File: config.mk
export PLATFORM = ihp-sg13g2
export DESIGN_NAME = load_store_unit
export DESIGN_NICKNAME = d
export VERILOG_FILES = /design/src/rtl/load_store_unit_pkg.sv /design/src/rtl/lsu_lane_align.sv /design/src/rtl/load_store_unit.sv
export SDC_FILE = /design/constraint.sdc
export NUM_CORES = 1
export LEC_CHECK = 0
export ABC_AREA = 1
export CAP_MARGIN = 40
export CORE_ASPECT_RATIO = 0.6
export CORE_MARGIN = 24
export CORE_UTILIZATION = 50
export CTS_CLUSTER_DIAMETER = 200
export DETAILED_ROUTE_END_ITERATION = 10
export DONT_BUFFER_PORTS = 1
export PLACE_DENSITY = 0.68
export SETUP_SLACK_MARGIN = 0.2
export SLEW_MARGIN = 20
export SYNTH_ARGS = -nofsm -noshare
export SYNTH_HDL_FRONTEND = slang
export SYNTH_SLANG_ARGS = --single-unit
File: constraint.sdc
create_clock -name clk -period 4.1 [get_ports clk]
set_input_delay 0.205 -clock clk [delete_from_list [all_inputs] [get_ports clk]]
set_output_delay 0.205 -clock clk [all_outputs]
set_load 0.01 [all_outputs]
File: src/rtl/load_store_unit_pkg.sv
// Shared types and legality helpers for the memory stage.
package load_store_unit_pkg;

  typedef enum logic [2:0] {
    MEM_B  = 3'd0,
    MEM_H  = 3'd1,
    MEM_W  = 3'd2,
    MEM_BU = 3'd4,
    MEM_HU = 3'd5
  } mem_size_t;

  typedef enum logic [1:0] {
    LSU_IDLE,
    LSU_REQ,
    LSU_DONE
  } lsu_state_t;

  function automatic logic f3_illegal(
    input logic [2:0] f3,
    input logic       is_st
  );
    return (f3 == 3'd3) || (f3 >= 3'd6) ||
           (is_st && (f3 >= 3'd3));
  endfunction

  function automatic logic misalign(
    input logic [2:0] f3,
    input logic [1:0] lo
  );
    return (((f3 == 3'd1) || (f3 == 3'd5)) && lo[0]) ||
           ((f3 == 3'd2) && (lo != 2'b00));
  endfunction

endpackage

File: src/rtl/lsu_lane_align.sv
// Byte-lane steering: store replication, byte enables,
// and load lane select with sign/zero extension.
module lsu_lane_align
  import load_store_unit_pkg::*;
(
  input  mem_size_t   size_i,
  input  logic [1:0]  off_i,
  input  logic [31:0] wdata_i,
  input  logic [31:0] rdata_i,
  output logic [31:0] wdata_o,
  output logic [3:0]  be_o,
  output logic [31:0] rdata_o
);

  logic [31:0] shifted;
  logic [15:0] half;

  always_comb begin
    shifted = rdata_i >> {off_i, 3'b000};
    half    = off_i[1] ? rdata_i[31:16] : rdata_i[15:0];
    wdata_o = wdata_i;
    be_o    = 4'b1111;
    rdata_o = rdata_i;
    case (size_i)
      MEM_B, MEM_BU: begin
        wdata_o = {4{wdata_i[7:0]}};
        be_o    = 4'b0001 << off_i;
        rdata_o = (size_i == MEM_B) ?
                  {{24{shifted[7]}}, shifted[7:0]} :
                  {24'b0, shifted[7:0]};
      end
      MEM_H, MEM_HU: begin
        wdata_o = {2{wdata_i[15:0]}};
        be_o    = off_i[1] ? 4'b1100 : 4'b0011;
        rdata_o = (size_i == MEM_H) ?
                  {{16{half[15]}}, half} :
                  {16'b0, half};
      end
      default: begin
        wdata_o = wdata_i;
        be_o    = 4'b1111;
        rdata_o = rdata_i;
      end
    endcase
  end

endmodule

File: src/rtl/load_store_unit.sv
// Memory stage: data-bus handshake, legality checks,
// timeout and single-cycle completion reporting.
module load_store_unit
  import load_store_unit_pkg::*;
#(
  parameter int unsigned TIMEOUT_CYCLES = 16
) (
  input  logic        clk,
  input  logic        rst_n,
  input  logic        re,
  input  logic        we,
  input  logic [2:0]  funct3,
  input  logic [31:0] addr,
  input  logic [31:0] wdata,
  output logic        stall,
  output logic        done,
  output logic [31:0] rdata,
  output logic        misaligned,
  output logic        illegal,
  output logic        bus_error,
  output logic [31:0] bus_addr,
  output logic [31:0] bus_wdata,
  output logic [3:0]  bus_be,
  output logic        bus_we,
  output logic        bus_re,
  input  logic        bus_ready,
  input  logic [31:0] bus_rdata
);

  lsu_state_t  state_q, state_d;
  logic [31:0] cnt_q, cnt_d;
  logic        st_q, st_d;
  logic [2:0]  size_q, size_d;
  logic [1:0]  off_q, off_d;
  logic [31:0] baddr_q, baddr_d;
  logic [31:0] bwd_q, bwd_d;
  logic [3:0]  be_q, be_d;
  logic [31:0] rdata_q, rdata_d;
  logic        mis_q, mis_d;
  logic        ill_q, ill_d;
  logic        err_q, err_d;

  logic        req, ill_in, mis_in, idle;
  logic [2:0]  sel_size;
  logic [1:0]  sel_off;
  logic [31:0] al_wdata, al_rdata;
  logic [3:0]  al_be;

  assign req    = re | we;
  assign idle   = (state_q == LSU_IDLE);
  assign ill_in = (re & we) | f3_illegal(funct3, we);
  assign mis_in = misalign(funct3, addr[1:0]);

  // Aligner sees live inputs while idle, captured access in REQ
  assign sel_size = idle ? funct3 : size_q;
  assign sel_off  = idle ? addr[1:0] : off_q;

  lsu_lane_align u_align (
    .size_i  (mem_size_t'(sel_size)),
    .off_i   (sel_off),
    .wdata_i (wdata),
    .rdata_i (bus_rdata),
    .wdata_o (al_wdata),
    .be_o    (al_be),
    .rdata_o (al_rdata)
  );

  assign bus_addr  = baddr_q;
  assign bus_wdata = bwd_q;

  always_ff @(posedge clk) begin
    if (!rst_n) begin
      state_q <= LSU_IDLE;
      cnt_q   <= '0;
      st_q    <= 1'b0;
      size_q  <= '0;
      off_q   <= '0;
      baddr_q <= '0;
      bwd_q   <= '0;
      be_q    <= '0;
      rdata_q <= '0;
      mis_q   <= 1'b0;
      ill_q   <= 1'b0;
      err_q   <= 1'b0;
    end else begin
      state_q <= state_d;
      cnt_q   <= cnt_d;
      st_q    <= st_d;
      size_q  <= size_d;
      off_q   <= off_d;
      baddr_q <= baddr_d;
      bwd_q   <= bwd_d;
      be_q    <= be_d;
      rdata_q <= rdata_d;
      mis_q   <= mis_d;
      ill_q   <= ill_d;
      err_q   <= err_d;
    end
  end

  always_comb begin
    state_d    = state_q;
    cnt_d      = cnt_q;
    st_d       = st_q;
    size_d     = size_q;
    off_d      = off_q;
    baddr_d    = baddr_q;
    bwd_d      = bwd_q;
    be_d       = be_q;
    rdata_d    = rdata_q;
    mis_d      = mis_q;
    ill_d      = ill_q;
    err_d      = err_q;
    stall      = 1'b0;
    done       = 1'b0;
    rdata      = '0;
    misaligned = 1'b0;
    illegal    = 1'b0;
    bus_error  = 1'b0;
    bus_be     = '0;
    bus_we     = 1'b0;
    bus_re     = 1'b0;
    case (state_q)
      LSU_IDLE: begin
        stall = req;
        if (req) begin
          st_d    = we;
          size_d  = funct3;
          off_d   = addr[1:0];
          cnt_d   = '0;
          rdata_d = '0;
          err_d   = 1'b0;
          ill_d   = ill_in;
          mis_d   = mis_in & ~ill_in;
          if (ill_in || mis_in) begin
            state_d = LSU_DONE;
          end else begin
            state_d = LSU_REQ;
            baddr_d = {addr[31:2], 2'b00};
            bwd_d   = al_wdata;
            be_d    = al_be;
          end
        end
      end
      LSU_REQ: begin
        stall  = 1'b1;
        bus_re = ~st_q;
        bus_we = st_q;
        bus_be = be_q;
        if (bus_ready) begin
          rdata_d = st_q ? '0 : al_rdata;
          state_d = LSU_DONE;
        end else if ((TIMEOUT_CYCLES != 0) &&
                     (cnt_q == 32'(TIMEOUT_CYCLES - 1))) begin
          err_d   = 1'b1;
          rdata_d = '0;
          state_d = LSU_DONE;
        end else begin
          cnt_d = cnt_q + 32'd1;
        end
      end
      LSU_DONE: begin
        done       = 1'b1;
        rdata      = rdata_q;
        misaligned = mis_q;
        illegal    = ill_q;
        bus_error  = err_q;
        state_d    = LSU_IDLE;
      end
      default: state_d = LSU_IDLE;
    endcase
  end

endmodule

Word level (Yosys, flattened, before mapping)
Index checks and enable logic that the tools add are counted.

operators by class
  $add $sub $neg = 1
  reduce and logical (&&, ||, !) cells = 20
  equality and inequality tests = 15
  magnitude comparators = 2
  shifts and indexed selects = 2
  bitwise logic cells = 7
  muxes and demuxes = 35

operators by type and width
  operator               number
  $mux 32                9
  $pmux 32 s2            4
  $add 32x1->32 const B  1
  $eq 32x4->1 const B    1
  $shr 32x5->8           1
  $mux 16                1
  $mux 2                 5
  $eq 3x3->1 const B     3
  $mux 1                 9
  $mux 4                 2
  $ne 2x2->1 const B     4
  $pmux 4 s2             1
  $reduce_and 4->1       2
  $eq 3x1->1 const B     2
  $eq 3x2->1 const B     2
  $reduce_and 3->1       2
  $logic_or 1x1->1       5
  $pmux 1 s2             2
  $pmux 2 s2             1
  $reduce_and 2->1       2
  $reduce_bool 2->1      2
  $reduce_or 2->1        2
  $shl 1x2->4 const A    1
  $ge 3x2->1 const B     1
  other kinds (11)       17

storage, ports and cells
  bits of input ports = 104
  bits in registers = 141
  word-level logic and storage cells = 94

Longest topological paths before layout
Gate-level depths: netlist of the first run.

  depth in word-level cells = 8
  depth in mapped cells = 16
  mapped depth without buffers = 15

Modules after synthesis
From an unflattened synthesis of the first run, not the netlist that was laid out.

unflattened totals
  cells, all modules = 988
  area, all modules = 13805.8 sq um

modules (own cells, without submodules)
  module           times used  seq. area each (sq um)  cells each  area an instance (sq um)
  load_store_unit  1           6907.4                  768         11976.9
  lsu_lane_align   1           0.0                     220         1828.9

Worst setup path before layout of the first run
No wires, ideal clock.

  path type = register to register
  from = reg cnt_q[0]
  to = reg cnt_q[31]
  clock period less this slack = 1.585 ns
  setup slack = 2.515 ns
  data required time = 3.975 ns
  buffers on the path = 0
  data arrival time = 1.461 ns
  stages on the path, launching flop included = 13
  path through = dfrbpq_1 > nand2_2 > nor2_2 > nand2_2 > nor2_2 > nand4_1 > nor3_2 > nand4_1 > nor3_2 > nand3_1 > nor2_2 > nand2_2 > a21oi_2

between the ends
  cells in the longest elaborated chain, start to end = 4
  elaborated cells between the ends (all ways) = 7
  classes of those cells = add/sub (1); eq/ne (2); mux (3); reduce/logical (1)

RTL lines
  item                    line                    text
  from (decl)             load_store_unit.sv:31   logic [31:0] cnt_q, cnt_d;
  from (signal assigned)  load_store_unit.sv:87   cnt_q <= cnt_d;
  $add 32x1->32           load_store_unit.sv:159  cnt_d = cnt_q + 32'd1;
  $mux 32                 load_store_unit.sv:153  end else if ((TIMEOUT_CYCLES != 0) &&
  $mux 32                 load_store_unit.sv:150  if (bus_ready) begin
  $pmux 32 s2             load_store_unit.sv:123  case (state_q)

Several ways; a longest one is shown, not always the timed one. The select of a mux whose other input is x is not followed.
A chain may end at the register's enable or synchronous reset.

Worst setup path after layout of the first run
  from = reg state_q[1]
  to = reg baddr_q[4], in the netlist bus_addr[4]

between the ends
  cells in the longest elaborated chain, start to end = 2

RTL lines
  item                        line                    text
  from (decl)                 load_store_unit.sv:30   lsu_state_t state_q, state_d;
  from (signal assigned)      load_store_unit.sv:86   state_q <= state_d;
  $logic_not 2->1             load_store_unit.sv:123
  $reduce_and 3->1 (no line)  n/a
  to (signal assigned)        load_store_unit.sv:91   baddr_q <= baddr_d;
  to (decl)                   load_store_unit.sv:35   logic [31:0] baddr_q, baddr_d;

No other way between the ends.

==> results.txt, run 1 <==
----------------------------------------------------
[Run status]
  Outcome ... complete, but fails checks
  Failing checks ... fanout limit

[Routing]
  DRC violation count after routing ... 0
  WL Metal3 ... 15340 µm
  Via total after detailed routing ... 7094
  Number of violations reported at the end of detailed-routing iteration 0 ... 613
  Topmost layer with routed signal wires ... Metal5
  Detailed-routing iteration count for the pre-antenna-repair pass ... 5
  Vias per std cell ... 6.058
  Total wire length ... 34870 µm
  Metal4 routed WL ... 1629 µm
  Wire per inst ... 29.78 µm
  Final antenna-violating net count ... 0
  Metal2 wire length ... 17860 µm

[Logic synthesis]
  Post-synthesis sequential element count ... 141
  Cell variety after synth ... 27
  Cell count after synthesis ... 882
  Area share of the leading cell type in the synthesized netlist ... 52.62%
  Commonest cells in the synthesized netlist ... dfrbpq_1, a21oi_1, nand2_1
  Area of the mapped netlist ... 0.01313 mm²
  Synthesis warning total ... 1
  Largest cells by area after synthesis ... dfrbpq_1, a21oi_1, nand2_1, o21ai_1, inv_1
  Most common flop cell mapped by yosys ... dfrbpq_1
  Sequential cell area fraction in the yosys report ... 52.62%
  Avg Cell Area, Syn ... 14.88 µm²
  Most common cell in the synthesized netlist ... dfrbpq_1
  Cell accounting for the most synthesized area ... dfrbpq_1

[Setup path]
  Worst setup path start ... state_q[1]$_SDFFE_PN0P_
  CP max FO ... 8
  Endpoint arrival time on the critical path ... 2.44 ns
  Reg-to-reg endpoint ... bus_addr[4]$_SDFFE_PN0P_
  Type of origin of the critical path ... flop
  Required arrival time at the worst endpoint ... 4.34 ns
  Endpoint kind of the worst setup timing path ... flop
  Worst setup path class ... reg2reg
  Setup slack of the worst register-to-register path ... 1.90 ns
  R2R cell count ... 13
  FF-to-FF Start ... state_q[1]$_SDFFE_PN0P_

[GRT]
  Overflow left after global routing ... 0
  Via count of the first global-routing pass ... 7030
  Number of antenna violations at the first check in global routing ... 0
  Largest net degree at the start of global routing ... 40
  Global-route wire length before repair ... 51370 µm
  Total track usage ... 10.11%

[CTS]
  Number of resized instances in the post-cts repair step ... 0
  Clock sinks ... 141
  Source-to-sink clock delay at the later pin of the worst-skew pair ... 0.37 ns
  Clock root buffer ... buf_8
  Number of buffers inserted during clock tree synthesis ... 49
  H-tree depth ... 5
  Maximum buffer depth of the clock tree ... 3
  Clock-pin slew on the worst setup and hold paths ... 0.03 ns
  CTS tree ... done

[STA]
  Number of pins exceeding their max-slew limit in the final report ... 0
  Final WS setup ... 1.899 ns
  Pins over their fanout limit ... 1
  Worst hold margin ... 0.01269 ns
  Setup TNS ... 0 ns
  Hold Violations, Final ... 0
  Shortest period the worst path allows ... 2.201 ns
  Final critical-path share of the clock period ... 53.69%
  Layout Skew ... 0.008471 ns
  Headroom to the max-slew limit ... 87.43%
  Finish-stage setup viols ... 0
  Actual transition at the worst max-transition pin ... 0.3151 ns
  Maximum achievable frequency ... 454.3 MHz
  RSZ-0062 raised after global routing ... no

[Min path]
  Launch point of the worst hold path ... rst_n
  Terminating pin of the worst hold path ... mis_q$_SDFFE_PN0P_
  Count of cells along the worst hold path ... 2
  Worst hold path type ... in2reg

[Placed design]
  Hpwl dp ... 25230 µm
  Placed Cells incl. Taps ... 1029
  Worst slack at placement ... 2.033 ns
  Global placement routability congestion ... 0.5740
  Port Buffer Count ... 0
  Placement Cell Area ... 0.01419 mm²

[Floorplanning]
  Core area ... 0.02526 mm²
  Horiz. Die Dim ... 257.2 µm
  Initial Util ... 51.98%
  Num rows ... 32
  Tapcells inserted ... 0
  DIE AREA ... 0.04462 mm²
  Vertical die dimension ... 173.5 µm
  Ports placed on the boundary ... 211

[Finish]
  Number of filler cells placed in the layout ... 1249
  Total Nets Final ... 1264
  Ratio of cells with drive above 1 in the final layout ... 5.636%
  Area growth from synthesis to layout ... 29.48%
  Number of standard cells in the final layout excluding fillers ... 1171
  Post-route cell area ... 0.01700 mm²
  Number of diodes ... 0

[Flow run]
  Max cap viols ... 0

[Power]
  Maximum ir drop on the vdd rail ... 3479 µV
  P_leak ... 619.4 nW
  Power Density ... 232.6 mW/mm²

----------------------------------------------------
-- worst max-delay path by stage --
stage	end	slack, ns	depth (start not counted)
floorplan	cnt_q[31]$_SDFFE_PN0P_	2.51	12
finish	bus_addr[4]$_SDFFE_PN0P_	1.90	13
global route	rdata_q[0]$_SDFFE_PN0P_	1.76	15
detailed placement	rdata_q[1]$_SDFFE_PN0P_	2.03	14
CTS	bus_addr[4]$_SDFFE_PN0P_	1.96	14
global placement	rdata_q[0]$_SDFFE_PN0P_	2.04	15
-- layer usage --
metal | global-route usage (%) | vias to the layer above
Metal5 | 0 | -
Metal4 | 0.5680 | 8
Metal3 | 15.68 | 271
Metal2 | 25.17 | 3331
Metal1 | - | 3484
-- registers in the layout, summed over array words and instances, names as in the netlist, 2 cells and up --
signal / flops
size_q: 3
off_q: 2
be_q: 4
bus_addr: 30
cnt_q: 32
bus_wdata: 32
rdata_q: 32
state_q: 2
-- logic make-up (layout without fill, tap and decap cells) --
kind of cell	count (synthesis)	count (layout)	share of synthesized area, %
DFF	141	141	52.62
other	2	143	0.1106
AOI/OAI and AO/OA	282	282	20.84
and+or+nand+nor	311	311	19.55
buffers and inverters	146	294	6.884
-- what timing repair did --
item,in CTS,in global routing
setup buffers,0,0
endpoints found under the hold margin,70,1
hold buffers,71,1
setup endpoints to repair,0,0
-- stage by stage --
| stage | util (%) | total power, W |
|---|---|---|
| CTS | 67.00 | 0.003952 |
| detailed placement | 56.18 | 0.002228 |
| floorplan | - | 0.002155 |
| finish | 67.30 | 0.003953 |
| global placement | 56.18 | 0.002224 |
| global route | 67.30 | 0.004075 |
-- placed cells by master, fill, tap and decap left out, drive strengths merged --
master,count
tiehi,141
nor2,68
a21oi,135
inv,103
nor4,6
a221oi,3
nand3b,2
nand3,16
dfrbpq,141
tielo,2
and2,2
and3,3
nand2b,9
nand2,130
nor2b,47
dlygate4sd3,72
buf,119
o21ai,86
a22oi,30
nor3,21
nand4,7
a21o,28
-- power breakdown --
| part | switching, W | total, W | internal, W |
|---|---|---|---|
| sequential | 0.0000363 | 0.00197 | 0.00194 |
| combinational | 0.000199 | 0.000310 | 0.000111 |
| clock | 0.000506 | 0.00167 | 0.00116 |
-- critical path: stages (launching register included) --
cell and delay (ns):
dfrbpq_1 0.20, nor2_2 0.08, inv_2 0.05, nor2_1 0.15, nand3_1 0.14, buf_1 0.16
buf_1 0.15, buf_1 0.15, buf_1 0.13, buf_1 0.15, buf_1 0.17, o21ai_1 0.12
dlygate4sd3_1 0.40, a21oi_1 0.03
-- final cells by class --
| cell class | count | area [µm²] | share of cell area (%) |
|---|---|---|---|
| Clock buffer | 49 | 1504 | 8.849 |
| Sequential cell | 141 | 6907 | 40.64 |
| Inverter | 90 | 491.7 | 2.893 |
| Timing Repair Buffer | 142 | 1684 | 9.906 |
| Clock inverter | 13 | 70.76 | 0.4163 |
| Tie cell | 143 | 1038 | 6.106 |
| Multi-Input combinational cell | 593 | 5302 | 31.19 |
(Power assumes the default switching activity.)
==> run 2: changes to the inputs <==
- PLACE_DENSITY: 0.68 -> 0.7
- clock period: 4.1 -> 2 ns (I/O delays scaled with it)
==> results.txt, run 2 (same netlist as run 1, synthesis figures left out) <==
----------------------------------------------------
[Run status]
  Outcome ... complete, but fails checks (unchanged)
  Failing checks ... fanout limit (unchanged)

[CTS]
  CTS tree ... done (unchanged)
  Clock-pin slew on the worst setup and hold paths ... 0.03 ns (about the same)
  H-tree depth ... 5 (unchanged)
  Maximum buffer depth of the clock tree ... 3 (unchanged)
  Clock sinks ... 141 (unchanged)
  Clock root buffer ... buf_8 (unchanged)
  Source-to-sink clock delay at the later pin of the worst-skew pair ... 0.37 ns (about the same)
  Number of buffers inserted during clock tree synthesis ... 49 (unchanged)

[Finish]
  Total Nets Final ... 1320 (was 1264)
  Area growth from synthesis to layout ... 35.23% (was 29.48%)
  Number of diodes ... 0 (unchanged)
  Commonest non-fill, non-tap cells in the layout ... tiehi, a21oi_1, dfrbpq_1 (was dfrbpq_1, tiehi, a21oi_1)
  Most frequent standard cell in the layout excluding fill and tap cells ... tiehi
  Ratio of cells with drive above 1 in the final layout ... 8.150% (was 5.636%)

[Routing]
  Total wire length ... 36020 µm (was 34870 µm)
  Number of violations reported at the end of detailed-routing iteration 0 ... 560 (was 613)
  Vias per std cell ... 5.937 (was 6.058)
  Wire per inst ... 29.36 µm (was 29.78 µm)
  DRC violation count after routing ... 0 (unchanged)
  Via total after detailed routing ... 7285 (was 7094)
  Final antenna-violating net count ... 0 (unchanged)
  Detailed-routing iteration count for the pre-antenna-repair pass ... 5 (unchanged)

[GRT]
  Overflow left after global routing ... 0 (unchanged)
  Global-route wire length before repair ... 52320 µm (was 51370 µm)
  Largest net degree at the start of global routing ... 73 (was 40)
  Number of antenna violations at the first check in global routing ... 0 (unchanged)
  Via count of the first global-routing pass ... 7150 (was 7030)
  Total track usage ... 10.28% (was 10.11%)

[Power]
  Maximum ir drop on the vdd rail ... 11010 µV (was 3479 µV)
  P_leak ... 597.7 nW (was 619.4 nW)
  Power Density ... 463.1 mW/mm² (was 232.6 mW/mm²)

[Floorplanning]
  Vertical die dimension ... 173.5 µm (unchanged)
  Horiz. Die Dim ... 257.2 µm (unchanged)
  Core area ... 0.02526 mm² (unchanged)
  Num rows ... 32 (unchanged)
  Tapcells inserted ... 0 (unchanged)
  Initial Util ... 51.98% (unchanged)
  Ports placed on the boundary ... 211 (unchanged)
  DIE AREA ... 0.04462 mm² (unchanged)

[Setup path]
  Crit path top cell by count ... nand2_1 (was buf_1)
  CP Cell Sequence ... nor2_2 > inv_2 > nand2b_1 > nand2_1 > buf_2 > nand2_1 > inv_1 > nor2_1 > nor2_1 > inv_2 > buf_1 > nand2_1 > nand3_1 > nand2_1 > a21oi_1 (was nor2_2 > inv_2 > nor2_1 > nand3_1 > buf_1 > buf_1 > buf_1 > buf_1 > buf_1 > buf_1 > o21ai_1 > dlygate4sd3_1 > a21oi_1)
  Crit path buf inv count ... 5 (was 8)
  Standard cell with the maximum stage delay on the critical path ... dfrbpq_1 (was dlygate4sd3_1)
  Endpoint arrival time on the critical path ... 1.99 ns (was 2.44 ns)
  Type of origin of the critical path ... flop (unchanged)
  CP max FO ... 7 (was 8)
  Endpoint kind of the worst setup timing path ... flop (unchanged)
  Biggest cell delay along the critical path ... 0.21 ns (was 0.40 ns)
  Worst setup path class ... reg2reg (unchanged)
  Required arrival time at the worst endpoint ... 2.24 ns (was 4.34 ns)
  Cell family contributing the most delay on the critical path ... simple AND/OR/NAND/NOR gates (was buffers and inverters)

[STA]
  Finish-stage setup viols ... 0 (unchanged)
  Final critical-path share of the clock period ... 87.37% (was 53.69%)
  Number of pins exceeding their max-slew limit in the final report ... 0 (unchanged)
  Headroom to the max-slew limit ... 87.80% (was 87.43%)
  Shortest period the worst path allows ... 1.747 ns (was 2.201 ns)
  Layout Skew ... 0.008990 ns (was 0.008471 ns)
  Pins over their fanout limit ... 1 (unchanged)
  Setup TNS ... 0 ns (unchanged)
  Actual transition at the worst max-transition pin ... 0.3060 ns (was 0.3151 ns)
  Worst hold margin ... 0.01957 ns (was 0.01269 ns)
  Maximum achievable frequency ... 572.3 MHz (was 454.3 MHz)
  Hold Violations, Final ... 0 (unchanged)
  RSZ-0062 raised after global routing ... yes (was no)

[Placed design]
  Port Buffer Count ... 0 (unchanged)
  Global placement routability congestion ... 0.5696 (was 0.5740)
  Hpwl dp ... 24980 µm (was 25230 µm)

[Min path]
  Worst hold path type ... in2reg (unchanged)

[Flow run]
  Max cap viols ... 0 (unchanged)

----------------------------------------------------
## run 2: changes by cell type in the layout (fill, tap and decap cells not counted), sizes merged
cell         delta
buf            +30
dlygate4sd3    +26
## run 2: worst register-to-register path, delay by kind of cell (launching register included)
family	cells	stage delay [ns]
and+or+nand+nor	9	0.80
buffers and inverters	5	0.55
DFF	1	0.21
AOI/OAI and AO/OA	1	0.08
## run 2: final timing paths
path	start	endpoint	slack, ns	cells past startpoint
min reg2reg	err_q$_SDFFE_PN0P_	err_q$_SDFFE_PN0P_	0.30	2
min	wdata[2]	bus_wdata[18]$_SDFFE_PN0P_	0.02	4
max	state_q[1]$_SDFFE_PN0P_	rdata_q[4]$_SDFFE_PN0P_	0.25	15
max reg2reg	state_q[1]$_SDFFE_PN0P_	rdata_q[4]$_SDFFE_PN0P_	0.25	15
## run 2: timing repair
| item | CTS | global route |
|---|---|---|
| endpoints found under the setup margin | 3 | 55 |
| setup buffers | 2 | 13 |
| hold endpoints to repair | 103 | 0 |
| pin swaps | 1 | 7 |
| hold buffers | 98 | 0 |
| gates resized for setup | 0 | 23 |
## run 2: area by class of cell
| class | instances | area [µm²] |
|---|---|---|
| flip-flops and latches | 141 | 6922 |
| clock buffers | 49 | 1504 |
| tie cells | 143 | 1038 |
| clock inverters | 13 | 70.76 |
| repair buffers | 198 | 2382 |
| inverters | 90 | 495.3 |
| multi-input cells | 593 | 5340 |
| fillers | 1165 | 7504 |
## run 2: power by group
part | internal, W | total [W] | switching (W)
sequential | 0.00397 | 0.00404 | 0.0000745
combinational | 0.000280 | 0.000712 | 0.000432
clock | 0.00239 | 0.00347 | 0.00108
## run 2: routing by layer
layer   track usage [%]  up-vias  wire (µm)
Metal5                0        -          7
Metal2            25.51     3384      18360
Metal1                -     3595          -
Metal3            15.83      304      15330
Metal4           0.8086        2       2322
## run 2: through the flow
stage          power, W  worst slack [ns]  util (%)  area [µm²]  cells
5_1_grt        0.008441            0.1693     70.29       17750   1227
3_3_place_gp   0.004570            0.2216     56.60       14300   1039
4_1_cts        0.008185            0.2266     69.23       17490   1201
3_5_place_dp   0.004576            0.1219     56.60       14300   1039
6_report       0.008221            0.2526     70.29       17750   1227
2_1_floorplan  0.004417            0.4147         -       14150   1023
==> run 3: changes to the inputs <==
- CORE_ASPECT_RATIO: 0.6 -> 0.75
==> results.txt, run 3 (same netlist as run 1, synthesis figures left out) <==
----------------------------------------------------
[GRT]
  Via count of the first global-routing pass ... 7100 (was 7150)
  Total track usage ... 10.04% (was 10.28%)
  Largest net degree at the start of global routing ... 74 (was 73)
  Overflow left after global routing ... 0 (unchanged)
  Global-route wire length before repair ... 50750 µm (was 52320 µm)
  Number of antenna violations at the first check in global routing ... 0 (unchanged)

[STA]
  Setup TNS ... 0 ns (unchanged)
  Number of pins exceeding their max-slew limit in the final report ... 0 (unchanged)
  Worst hold margin ... 0.01863 ns (was 0.01957 ns)
  Actual transition at the worst max-transition pin ... 0.2961 ns (was 0.3060 ns)
  Layout Skew ... 0.006168 ns (was 0.008990 ns)
  Hold Violations, Final ... 0 (unchanged)
  Finish-stage setup viols ... 0 (unchanged)
  Final critical-path share of the clock period ... 84.70% (was 87.37%)
  Shortest period the worst path allows ... 1.694 ns (was 1.747 ns)
  Headroom to the max-slew limit ... 88.19% (was 87.80%)
  Maximum achievable frequency ... 590.3 MHz (was 572.3 MHz)
  RSZ-0062 raised after global routing ... yes (unchanged)
  Pins over their fanout limit ... 1 (unchanged)

[Finish]
  Area growth from synthesis to layout ... 34.76% (was 35.23%)
  Number of diodes ... 0 (unchanged)
  Commonest non-fill, non-tap cells in the layout ... tiehi, dfrbpq_1, a21oi_1 (was tiehi, a21oi_1, dfrbpq_1)
  Ratio of cells with drive above 1 in the final layout ... 7.718% (was 8.150%)
  Most frequent standard cell in the layout excluding fill and tap cells ... tiehi (unchanged)
  Total Nets Final ... 1311 (was 1320)

[Power]
  P_leak ... 598.2 nW (was 597.7 nW)
  Maximum ir drop on the vdd rail ... 8975 µV (was 11010 µV)
  Power Density ... 461.9 mW/mm² (was 463.1 mW/mm²)

[Placed design]
  Port Buffer Count ... 0 (unchanged)
  Global placement routability congestion ... 0.5565 (was 0.5696)
  Hpwl dp ... 25390 µm (was 24980 µm)

[CTS]
  H-tree depth ... 5 (unchanged)
  Source-to-sink clock delay at the later pin of the worst-skew pair ... 0.37 ns (about the same)
  Number of buffers inserted during clock tree synthesis ... 49 (unchanged)
  Clock root buffer ... buf_8 (unchanged)
  Maximum buffer depth of the clock tree ... 3 (unchanged)
  Clock-pin slew on the worst setup and hold paths ... 0.03 ns (about the same)
  Clock sinks ... 141 (unchanged)
  CTS tree ... done (unchanged)

[Setup path]
  Endpoint arrival time on the critical path ... 1.93 ns (was 1.99 ns)
  Required arrival time at the worst endpoint ... 2.23 ns (was 2.24 ns)
  Type of origin of the critical path ... flop (unchanged)
  Endpoint kind of the worst setup timing path ... flop (unchanged)
  Worst setup path class ... reg2reg (unchanged)
  CP max FO ... 8 (was 7)

[Min path]
  Worst hold path type ... in2reg (unchanged)

[Routing]
  Total wire length ... 34700 µm (was 36020 µm)
  Metal4 routed WL ... 2149 µm (was 2322 µm)
  Topmost layer with routed signal wires ... Metal5 (unchanged)
  Final antenna-violating net count ... 0 (unchanged)
  Via total after detailed routing ... 7179 (was 7285)
  DRC violation count after routing ... 0 (unchanged)
  Vias per std cell ... 5.894 (was 5.937)
  Number of violations reported at the end of detailed-routing iteration 0 ... 430 (was 560)
  Wire per inst ... 28.49 µm (was 29.36 µm)
  WL Metal3 ... 14690 µm (was 15330 µm)
  Metal2 wire length ... 17820 µm (was 18360 µm)
  Detailed-routing iteration count for the pre-antenna-repair pass ... 5 (unchanged)

[Floorplanning]
  Num rows ... 36 (was 32)
  Core area ... 0.02541 mm² (was 0.02526 mm²)
  Tapcells inserted ... 0 (unchanged)
  Vertical die dimension ... 188.3 µm (was 173.5 µm)
  Initial Util ... 51.66% (was 51.98%)
  Horiz. Die Dim ... 235.1 µm (was 257.2 µm)
  Ports placed on the boundary ... 211 (unchanged)
  DIE AREA ... 0.04428 mm² (was 0.04462 mm²)

[Run status]
  Failing checks ... fanout limit (unchanged)
  Outcome ... complete, but fails checks (unchanged)

[Flow run]
  Max cap viols ... 0 (unchanged)

----------------------------------------------------
[run 3: layer usage]
layer   GRT usage (%)  vias to the layer above
Metal1              -                     3576
Metal2          25.27                     3332
Metal3          15.22                      266
Metal4         0.7902                        5
Metal5              0                        -
[run 3: final timing paths]
check                                  end  slack (ns)                     from  cells after the start
hold / removal     rdata_q[7]$_SDFFE_PN0P_        0.02             bus_rdata[7]                      3
setup / recovery  rdata_q[16]$_SDFFE_PN0P_        0.31  state_q[1]$_SDFFE_PN0P_                     12
setup reg to reg  rdata_q[16]$_SDFFE_PN0P_        0.31  state_q[1]$_SDFFE_PN0P_                     12
hold reg to reg     size_q[2]$_SDFFE_PN0P_        0.30   size_q[2]$_SDFFE_PN0P_                      2
[run 3: critical path, stage by stage (launching register included)]
cell and delay (ns):
dfrbpq_1 0.20, nor2_2 0.13, buf_1 0.16, nor2_1 0.07, a21oi_2 0.11, nor2b_1 0.15
a22oi_1 0.09, a21o_1 0.15, nand3_1 0.06, nand2_2 0.09, buf_2 0.15, a21o_1 0.12
a21oi_1 0.08
[run 3: final cells by class]
cell class              count  area [µm²]
fillers                  1218        7718
multi-input cells         593        5325
flip-flops and latches    141        6915
repair buffers            189        2339
tie cells                 143        1038
inverters                  90       499.0
clock buffers              49        1504
clock inverters            13       70.76
[run 3: power by group]
part	internal, W	switching (W)
combinational	0.000277	0.000419
clock	0.00239	0.00104
sequential	0.00397	0.0000720
total	0.00663	0.00154
[run 3: timing repair]
| action | 4_1_cts | 5_1_grt |
|---|---|---|
| hold buffers | 99 | 0 |
| pin swaps | 0 | 5 |
| setup buffers | 0 | 5 |
| endpoints found under the hold margin | 102 | 0 |
| gates cloned | 0 | 0 |
| endpoints found under the setup margin | 8 | 36 |
| resized for setup | 2 | 16 |
[run 3: through the flow]
stage	power (W)	setup WS [ns]	instance area, µm²	cells	utilization, %
global route	0.008413	0.1807	17690	1218	69.62
global placement	0.004566	0.3014	14330	1040	56.40
finish	0.008170	0.3060	17690	1218	69.62
CTS	0.008164	0.2382	17530	1201	68.98
detailed placement	0.004575	0.2438	14330	1040	56.40
floorplan	0.004417	0.4147	14150	1023	-
